**src/rtl/seq_detector_param.sv**
```systemverilog
// -----------------------------------------------------------------------------
// seq_detector_param
//   Serial bit-stream detector. One bit of `w` is shifted into a history
//   register on every enabled clock. The block raises a single-cycle `out`
//   pulse either when the last LEN bits equal PATTERN (mode=0) or when the last
//   LEN bits are all the same value (mode=1, run detect). A saturating counter
//   tallies matches since reset.
//
//   Parameters
//     LEN      pattern / run length in bits, legal 2..16
//     PATTERN  target pattern, MSB is the oldest (first received) bit
//     OVERLAP  1: bits of one match may be reused by the next
//              0: history restarts after each match
//     CNT_W    width of match_count
//
//   Ports
//     clk          rising-edge clock
//     reset        synchronous active-high reset
//     en           sample enable; w is consumed only when en=1
//     w            serial data bit
//     mode         0 = pattern detect, 1 = run detect
//     out          registered match pulse, one cycle per match
//     match_count  saturating number of matches since reset
//     hist_full    history holds LEN valid bits (fill == LEN)
// -----------------------------------------------------------------------------
module seq_detector_param #(
    parameter int             LEN     = 4,
    parameter logic [LEN-1:0] PATTERN = 4'b1101,
    parameter bit             OVERLAP = 1'b1,
    parameter int             CNT_W   = 8
) (
    input  logic             clk,
    input  logic             reset,
    input  logic             en,
    input  logic             w,
    input  logic             mode,
    output logic             out,
    output logic [CNT_W-1:0] match_count,
    output logic             hist_full
);

    localparam int FW = $clog2(LEN + 1);
    localparam logic [FW-1:0] FILL_MAX = FW'(LEN);

    logic [LEN-1:0]   hist_q, hist_d, hist_n;
    logic [FW-1:0]    fill_q, fill_d, fill_n;
    logic [CNT_W-1:0] cnt_q, cnt_d;
    logic             mode_q;
    logic             out_q;
    logic             mode_chg;
    logic             pat_ok;
    logic             hit;

    // Candidate history/fill if this edge consumes a bit.
    assign hist_n   = {hist_q[LEN-2:0], w};
    assign fill_n   = (fill_q == FILL_MAX) ? fill_q : fill_q + FW'(1);
    assign mode_chg = (mode != mode_q);

    // Compare against the stored mode: a mode change edge never matches anyway.
    assign pat_ok = mode_q ? ((hist_n == '0) || (hist_n == '1))
                           : (hist_n == PATTERN);
    assign hit    = en && !mode_chg && (fill_n == FILL_MAX) && pat_ok;

    always_comb begin
        hist_d = hist_q;
        fill_d = fill_q;
        cnt_d  = cnt_q;
        // History keeps shifting through a mode change; only fill restarts.
        if (en)
            hist_d = hist_n;
        if (mode_chg)
            fill_d = '0;
        else if (en)
            fill_d = (hit && !OVERLAP) ? '0 : fill_n;
        // Saturate instead of wrapping.
        if (hit && (cnt_q != {CNT_W{1'b1}}))
            cnt_d = cnt_q + CNT_W'(1);
    end

    always_ff @(posedge clk) begin
        if (reset) begin
            hist_q <= '0;
            fill_q <= '0;
            cnt_q  <= '0;
            out_q  <= 1'b0;
            mode_q <= mode;
        end else begin
            hist_q <= hist_d;
            fill_q <= fill_d;
            cnt_q  <= cnt_d;
            out_q  <= hit;
            mode_q <= mode;
        end
    end

    assign out         = out_q;
    assign match_count = cnt_q;
    assign hist_full   = (fill_q == FILL_MAX);

endmodule
```
**config.mk**
```make
export PLATFORM = asap7
export DESIGN_NAME = seq_detector_param
export DESIGN_NICKNAME = d
export VERILOG_FILES = /design/src/rtl/seq_detector_param.sv
export SDC_FILE = /design/constraint.sdc
export NUM_CORES = 1
export LEC_CHECK = 0
export BUFFER_PORTS_ARGS = -buffer_cell BUFx2_ASAP7_75t_R
export CAP_MARGIN = 15
export CORE_MARGIN = 0.75
export CORE_UTILIZATION = 62
export CORNER = BC
export CTS_BUF_LIST = BUFx8_ASAP7_75t_R
export DETAILED_ROUTE_END_ITERATION = 8
export PLACE_DENSITY = 0.91
export SLEW_MARGIN = 25
export SYNTH_ARGS = -nofsm -noshare
export SYNTH_HDL_FRONTEND = slang
export SYNTH_SLANG_ARGS = --single-unit
```
**constraint.sdc**
```tcl
# times in ps, capacitances in fF
create_clock -name clk -period 310 [get_ports clk]
set_input_delay 15.5 -clock clk [delete_from_list [all_inputs] [get_ports clk]]
set_output_delay 15.5 -clock clk [all_outputs]
set_load 1 [all_outputs]
```
==> results.ini, run 1 <==
[drt]
drt-wirelength-per-cell_um=1.34
vias_per_cell=5.88
drcViolationCount=0
first_pass_iters=2
postRouteAntennaNets=0
wl_um=185
drtIter0Drc=3
vias=812

[global_route]
grt_pass1_wl_um=318
grt_max_degree=13
overflow=0
grt_pass1_vias=783
grt_usage_pct=7.50

[floorplan]
start_util_pct=66.6
io_pins=15
rows=15
core-area_sq_um=17.5
fp.dieArea_sq_um=34.0
die_w_um=5.83
die_y_um=5.83

[yosys]
synth_top_area_cell=DFFHQNx1
syn_area_sq_um=11.6
synth_warnings=1
syn-instance-count=89
synthesis.nets=94
ys_async_sr_fraction_pct=0
postSynthAreaPerCell_sq_um=0.131
yosysTopAreaCellShare_pct=40.1
synth_most_common_cell=INVx1
synth_ff_type=DFFHQNx1
ys_ff_latch=16
synthTopCellsByCount=INVx1, DFFHQNx1, AND3x1, AND2x2, XNOR2x2
synth_area_leaders=DFFHQNx1, INVx1, XNOR2x2
ys_seq_area_share_pct=40.1
synthDistinctLibCells=27

[clock_tree]
cts_tree=built
cts_root_buf=BUFx8
cts_max_level=1
clockBufferDepth=2
cts_sinks=16
clk_latency_ps=33
numCtsBuffers=3
cts_resized=0
post-cts-setup-buffers=0
clkSlewWorstSetupHoldPaths_ps=10

[hold_path]
hold_class=in2reg

[timing]
rsz0062_at_grt=false
final.setup.tns_ps=0
relSlewSlack_pct=81.2
final.setup_skew_ps=1.15
min_period_over_period_pct=64.5
setup_viol=0
worst_pin_slew_ps=60.2
max_freq_ghz=5.00
period_needed_ps=200
hold_ws_ps=1.92
final_max_slew_viol_count=0
hold_violations=0
worst_slack_ps=110

[critical_path]
critPathCaptureType=flop
arrival_ps=230
crit_chain=OR5x1, OR3x1, OR2x2, AND5x2, XNOR2x1, AND2x4
timing_worst_setup_path_type=reg2reg
startpoint_type=flop
crit_fanout=4
max_stage_delay_ps=45
cp_data_required_time_ps=340
slowest_stage=DFFHQNx1

[final_layout]
final_cells=138
nNetsFinal=114
area_delta_synth_final_pct=22.8
seq_area_sq_um=4.67
drive_gt1_share_pct=43.5
multiInputGateArea_sq_um=5.99
n_fill_cell=73
final_core_util_pct=81.8
fin_area_sq_um=14.3
diodes=0

[placement]
place.gp.congestion=0.497
placedCellCount=131
portBuffers=14
place_area_sq_um=13.4
hpwl_um=128
dp_slack_ps=108

[pwr]
power.leakage_nw=8.93
peakVddDrop_v=0.00473
finalPower_mw=0.179
powerDensity_mw_per_mm2=12500

[flow_run]
drv_cap=0

[outcome]
status=finished clean

-- flip-flops by register name (all words and copies together), names as in the netlist --
signal,flops
fill_q,3
hist_q,3
match_count,8
mode_q,1
out,1
-- layer usage --
metal	GRT usage (%)	wire length [um]	vias up
M3	14.1	89	42
M2	16.1	75	430
M1	-	-	328
M5	4.28	9	0
M4	2.37	11	12
M6	0	0	0
M7	0	0	-
-- layout by cell type (no fill, tap or decap) --
| master | synthesis | routed |
|---|---|---|
| XNOR2x2 | 5 | 5 |
| NOR2x1 | 3 | 3 |
| OR3x1 | 2 | 2 |
| OA21x2 | 2 | 2 |
| AND2x4 | 1 | 1 |
| OR3x4 | 1 | 1 |
| AOI221x1 | 1 | 1 |
| AOI21x1 | 1 | 1 |
| OR2x2 | 1 | 1 |
| OA22x2 | 1 | 1 |
| OR5x1 | 1 | 1 |
| BUFx8 | 0 | 4 |
| XOR2x2 | 1 | 1 |
| AOI211x1 | 1 | 1 |
| AND5x2 | 1 | 1 |
| AO21x1 | 2 | 2 |
| AND2x2 | 5 | 5 |
| AND4x2 | 3 | 3 |
| DFFHQNx1 | 16 | 16 |
| OR4x2 | 1 | 1 |
| OAI21x1 | 1 | 1 |
| INVx1 | 19 | 19 |
| BUFx2 | 1 | 17 |
| XNOR2x1 | 1 | 1 |
| AND3x1 | 9 | 9 |
| OA211x2 | 4 | 4 |
| NAND2x1 | 4 | 4 |
-- power breakdown --
group          internal (mW)  switching, mW
combinational        0.00648        0.00608
sequential            0.0799        0.00193
clock                 0.0582         0.0266
total                  0.144         0.0346
-- final cells by class --
class	count	area share, %
tap	30	6.12
sequential	16	32.6
inverter	19	5.81
clock buffer	4	4.89
timing repair buffer	17	8.66
multi-input combinational	52	41.9
-- cells by family (layout without fill, tap and decap cells) --
kind of cell              Yosys count  in the layout  share of synthesized area, %
and+or+nand+nor                    32             32                          27.9
buffers and inverters              21             40                          8.51
DFF                                16             16                          40.1
AOI/OAI and AO/OA                  13             13                          13.8
xor gates and xnor gates            7              7                          9.76
-- worst max-delay path, delay by kind of cell (launching register included) --
kind / cells / cell delay [ps]
XOR/XNOR: 1 / 17
flip-flops: 1 / 45
AND/OR/NAND/NOR: 5 / 134
-- worst paths after layout --
check	cells after the start	to	from	slack, ps
hold reg to reg	1	match_count[6]$_SDFFE_PP0P_	match_count[7]$_SDFFE_PP0P_	47
setup / recovery	6	match_count[3]$_SDFFE_PP0P_	match_count[3]$_SDFFE_PP0P_	110
setup reg to reg	6	match_count[3]$_SDFFE_PP0P_	match_count[3]$_SDFFE_PP0P_	110
hold / removal	3	match_count[6]$_SDFFE_PP0P_	reset	2
-- timing repair --
item	CTS	global route
endpoints found under the hold margin	2	0
hold buffers	3	0
endpoints found under the setup margin	0	0
No activity file was read; power rests on OpenSTA's default activity.
==> run 2, diff against run 1 <==
--- a/config.mk
+++ b/config.mk
@@ -8,11 +8,11 @@
 export BUFFER_PORTS_ARGS = -buffer_cell BUFx2_ASAP7_75t_R
 export CAP_MARGIN = 15
 export CORE_MARGIN = 0.75
-export CORE_UTILIZATION = 62
+export CORE_UTILIZATION = 57
 export CORNER = BC
 export CTS_BUF_LIST = BUFx8_ASAP7_75t_R
 export DETAILED_ROUTE_END_ITERATION = 8
-export PLACE_DENSITY = 0.91
+export PLACE_DENSITY = 0.85
 export SLEW_MARGIN = 25
 export SYNTH_ARGS = -nofsm -noshare
 export SYNTH_HDL_FRONTEND = slang
==> constraint.sdc (replaced) <==
# times in ps, capacitances in fF
create_clock -name clk -period 210 [get_ports clk]
set_input_delay 10.5 -clock clk [delete_from_list [all_inputs] [get_ports clk]]
set_output_delay 10.5 -clock clk [all_outputs]
set_load 1 [all_outputs]
==> run 2 against run 1 <==
Core utilization shrank 6.8 points. Critical endpoint unchanged. Count of clock-buffer cells in the layout shrank 1. Combinational power grew 50%. Final cell count grew 3.6%. Sequential share of layout area shrank 0.49 points. Highest routed layer unchanged.
==> results.ini, run 2 (synthesized netlist as in run 1, its figures left out) <==
[critical_path]
critPathCaptureType=flop
startpoint_type=flop
worstRegToRegCells=6
crit_fanout=4
cp_data_required_time_ps=240
r2r-start=match_count[3]$_SDFFE_PP0P_
r2r-end=match_count[3]$_SDFFE_PP0P_
rrSetupSlack_ps=16
arrival_ps=224
timing_worst_setup_path_type=reg2reg

[final_layout]
diodes=0
final_core_util_pct=75.0
area_delta_synth_final_pct=24.7
nNetsFinal=118
final_common_cell=INVx1
drive_gt1_share_pct=45.0
n_fill_cell=110
largest_register_ffs=8
layout_common_cells=INVx1, BUFx2, DFFHQNx1

[drt]
highest_layer=M5
vias_per_cell=5.63
drt-wirelength-per-cell_um=1.30
first_pass_iters=2
postRouteAntennaNets=0
drcViolationCount=0
vias=805
m4_length_um=11
drtIter0Drc=4
wl_um=186
wl_m3_um=95
wl_m2_um=73

[outcome]
status=finished clean

[timing]
setup_viol=0
period_needed_ps=194
max_freq_ghz=5.15
final.setup.tns_ps=0
final.setup_skew_ps=0.894
worst_pin_slew_ps=59.0
min_period_over_period_pct=92.5
rsz0062_at_grt=false
hold_violations=0
relSlewSlack_pct=81.5
final_max_slew_viol_count=0

[clock_tree]
numCtsBuffers=3
clk_latency_ps=33
clkSlewWorstSetupHoldPaths_ps=10
clockBufferDepth=2
cts_max_level=1
cts_tree=built
post-cts-setup-buffers=0
cts_root_buf=BUFx8
cts_sinks=16

[placement]
hpwl_um=139
place.gp.congestion=0.505
portBuffers=14

[hold_path]
whs_path_depth=2
hold_class=in2reg
whs_endpoint=hist_q[0]$_SDFFE_PP0P_
worstHoldStart=w

[pwr]
powerDensity_mw_per_mm2=16700
peakVddDrop_v=0.00734
power.leakage_nw=9.29

[floorplan]
rows=16
die_w_um=6.02
core-area_sq_um=19.4
start_util_pct=60.2
io_pins=15
fp.dieArea_sq_um=36.2
die_y_um=6.02

[global_route]
grt_pass1_vias=773
grt_usage_pct=7.13
grt_max_degree=13
overflow=0
grt_pass1_wl_um=318

[flow_run]
drv_cap=0

-- run 2: changes by cell type in the layout (fill, tap and decap cells not counted), sizes merged --
cell	before	now
BUF	21	24
-- run 2: report_power, final --
group / leakage [nW] / switching, mW / internal, mW
clock: 0.457 / 0.0375 / 0.0648
sequential: 2.61 / 0.00277 / 0.118
combinational: 6.23 / 0.00901 / 0.00987
total: 9.29 / 0.0493 / 0.193
-- run 2: final cells by class --
cell class / instances / area [sq um] / share of cell area [%]
flip-flops and latches: 16 / 4.67 / 32.1
well taps: 32 / 0.933 / 6.43
multi-input cells: 52 / 5.99 / 41.3
repair buffers: 21 / 1.57 / 10.8
clock buffers: 3 / 0.525 / 3.61
inverters: 19 / 0.831 / 5.72
-- run 2: worst max-delay path by stage --
stage	slack, ps	cells past startpoint	end	start
after floorplan	12	6	match_count[4]$_SDFFE_PP0P_	match_count[1]$_SDFFE_PP0P_
after global placement	17	6	match_count[4]$_SDFFE_PP0P_	match_count[3]$_SDFFE_PP0P_
after CTS	16	6	match_count[3]$_SDFFE_PP0P_	match_count[3]$_SDFFE_PP0P_
final	16	6	match_count[3]$_SDFFE_PP0P_	match_count[3]$_SDFFE_PP0P_
after global routing	12	6	match_count[3]$_SDFFE_PP0P_	match_count[3]$_SDFFE_PP0P_
after detailed placement	14	6	match_count[4]$_SDFFE_PP0P_	match_count[3]$_SDFFE_PP0P_
-- run 2: worst max-delay path, stage by stage (launching register included) --
cell and delay (ps):
DFFHQNx1 44, OR5x1 39, OR3x1 26, OR2x2 22, AND5x2 27, XNOR2x1 18
AND2x4 14
-- run 2: what timing repair did --
action | CTS | global route
gates resized for setup | 0 | 0
hold buffers | 4 | 0
hold endpoints to repair | 2 | 0
-- run 2: through the flow --
step                hold WS (ps)  worst slack [ps]  power, mW  cell area, sq um  std cells
floorplan                   1.30              11.9      0.138              11.6         89
global placement            15.1              17.1      0.141              13.7        136
detailed placement          15.3              14.2      0.141              13.7        136
CTS                        0.866              16.3      0.241              14.5        143
global route               0.551              11.6      0.246              14.5        143
finish                     0.768              15.8      0.242              14.5        143
-- run 2: metal layers --
metal | global-route usage [%] | vias up
M7 | 0 | -
M6 | 0 | 0
M5 | 2.53 | 0
M4 | 2.93 | 8
M3 | 14.5 | 27
M2 | 14.8 | 434
M1 | - | 336
==> run 3, diff against run 2 <==
--- a/config.mk
+++ b/config.mk
@@ -7,12 +7,14 @@
 export LEC_CHECK = 0
 export BUFFER_PORTS_ARGS = -buffer_cell BUFx2_ASAP7_75t_R
 export CAP_MARGIN = 15
+export CELL_PAD_IN_SITES_DETAIL_PLACEMENT = 2
+export CELL_PAD_IN_SITES_GLOBAL_PLACEMENT = 2
 export CORE_MARGIN = 0.75
-export CORE_UTILIZATION = 57
+export CORE_UTILIZATION = 37
 export CORNER = BC
 export CTS_BUF_LIST = BUFx8_ASAP7_75t_R
 export DETAILED_ROUTE_END_ITERATION = 8
-export PLACE_DENSITY = 0.85
+export PLACE_DENSITY = 0.84
 export SLEW_MARGIN = 25
 export SYNTH_ARGS = -nofsm -noshare
 export SYNTH_HDL_FRONTEND = slang
==> run 3 against run 2 <==
Via count is 1.9% higher. Total power is 9.9% higher. Die area is 40% higher. Combinational power hardly changed. Clock skew is 0.13 ps higher. Non-clock buffer count is 2 higher. Register-to-register slack worse by 5 ps. Count of clock-buffer cells in the layout is 1 higher. Clock power is 24% higher. Maximum frequency is 2.6% lower. First-iteration DRC count grew to 5.0 times the previous value. Final area is 3.9% higher. Critical path type unchanged.
==> results.ini, run 3 (synthesized netlist as in run 1, its figures left out) <==
[hold_path]
whs_path_depth=3
hold_class=in2reg

[drt]
drcViolationCount=0
vias_per_cell=5.32
first_pass_iters=2
postRouteAntennaNets=0
drt-wirelength-per-cell_um=1.45
drtIter0Drc=20
vias=820
wl_um=223

[outcome]
status=finished clean

[global_route]
grt_pass1_vias=887
overflow=0
grt_pass1_wl_um=396
grt_usage_pct=6.27
grt_max_degree=13

[critical_path]
max_stage_delay_ps=46
crit_buf_inv=0
critPathTopFamily=simple AND/OR/NAND/NOR gates
arrival_ps=229
worstRegToRegCells=6
slowest_stage=DFFHQNx1
timing_worst_setup_path_type=reg2reg
critPathCaptureType=flop
cp.depth=6
startpoint_type=flop
crit_chain=OR5x1, OR3x1, OR2x2, AND5x2, XNOR2x1, AND2x4
crit_fanout=4
cp_data_required_time_ps=239

[floorplan]
fp.dieArea_sq_um=50.6
core-area_sq_um=30.0
start_util_pct=38.8
die_y_um=7.11
die_w_um=7.11
io_pins=15
rows=20

[final_layout]
final_cells=154
largest_register_ffs=8
final_core_util_pct=50.2
area_delta_synth_final_pct=29.5
diodes=0
n_fill_cell=213
layout_common_cells=INVx1, BUFx2, DFFHQNx1
nNetsFinal=120
drive_gt1_share_pct=46.5
fin_area_sq_um=15.1

[timing]
setup_viol=0
period_needed_ps=199
final.setup_skew_ps=1.03
final_max_slew_viol_count=0
relSlewSlack_pct=81.2
hold_ws_ps=4.60
hold_violations=0
max_freq_ghz=5.02
min_period_over_period_pct=94.9
worst_pin_slew_ps=60.0
rsz0062_at_grt=false
final.setup.tns_ps=0

[placement]
place.gp.congestion=0.462
place_area_sq_um=14.0
placedCellCount=145
portBuffers=14
hpwl_um=172

[clock_tree]
cts_sinks=16
cts_root_buf=BUFx8
clockBufferDepth=2
cts_max_level=1
clk_latency_ps=33
cts_tree=built
numCtsBuffers=3
clkSlewWorstSetupHoldPaths_ps=10

[pwr]
power.leakage_nw=9.65
peakVddDrop_v=0.00764
powerDensity_mw_per_mm2=17600

[flow_run]
drv_cap=0

[run 3: power by group]
part / switching [mW] / leakage, nW / internal [mW] / total [mW]
clock: 0.0401 / 0.609 / 0.0859 / 0.126
sequential: 0.00284 / 2.61 / 0.118 / 0.121
combinational: 0.00903 / 6.43 / 0.0102 / 0.0192
total: 0.0520 / 9.65 / 0.214 / 0.266
[run 3: layer usage]
metal	vias to the layer above	routed length [um]	track usage [%]	part of all wire, %
M7	-	0	0	0
M5	0	6	2.35	2.7
M1	340	-	-	-
M4	11	13	2.52	5.8
M2	442	90	12.8	40
M6	0	0	0	0
M3	27	112	12.8	50
[run 3: final cells by class]
cell class	instances	area, sq um	area share (%)
inverter	19	0.831	5.51
multi-input combinational	52	5.99	39.7
clock buffer	4	0.700	4.64
tap	40	1.17	7.73
sequential	16	4.67	30.9
timing repair buffer	23	1.74	11.5
[run 3: worst register-to-register path, delay by kind of cell (launching register included)]
family,cells,stage delay [ps]
and+or+nand+nor,5,133
xor gates and xnor gates,1,17
DFF,1,46
[run 3: path summary, 6_finish.rpt]
path                                             startpoint                           to  slack (ps)
worst min-delay path                                   mode               mode_q$_DFF_P_           5
worst max-delay path            match_count[4]$_SDFFE_PP0P_  match_count[3]$_SDFFE_PP0P_          11
worst max register to register  match_count[4]$_SDFFE_PP0P_  match_count[3]$_SDFFE_PP0P_          11
worst min register to register  match_count[7]$_SDFFE_PP0P_  match_count[6]$_SDFFE_PP0P_          47
[run 3: through the flow]
step,setup slack [ps],power [mW]
after floorplan,11.9,0.138
after global placement,11.5,0.141
after detailed placement,6.81,0.141
after CTS,10.4,0.267
after global routing,4.63,0.272
final,10.7,0.266
[run 3: repair_timing]
action,4_1_cts,5_1_grt
setup buffers,0,0
resized for setup,0,0
hold endpoints to repair,3,0
setup endpoints to repair,0,0
hold buffers,5,0
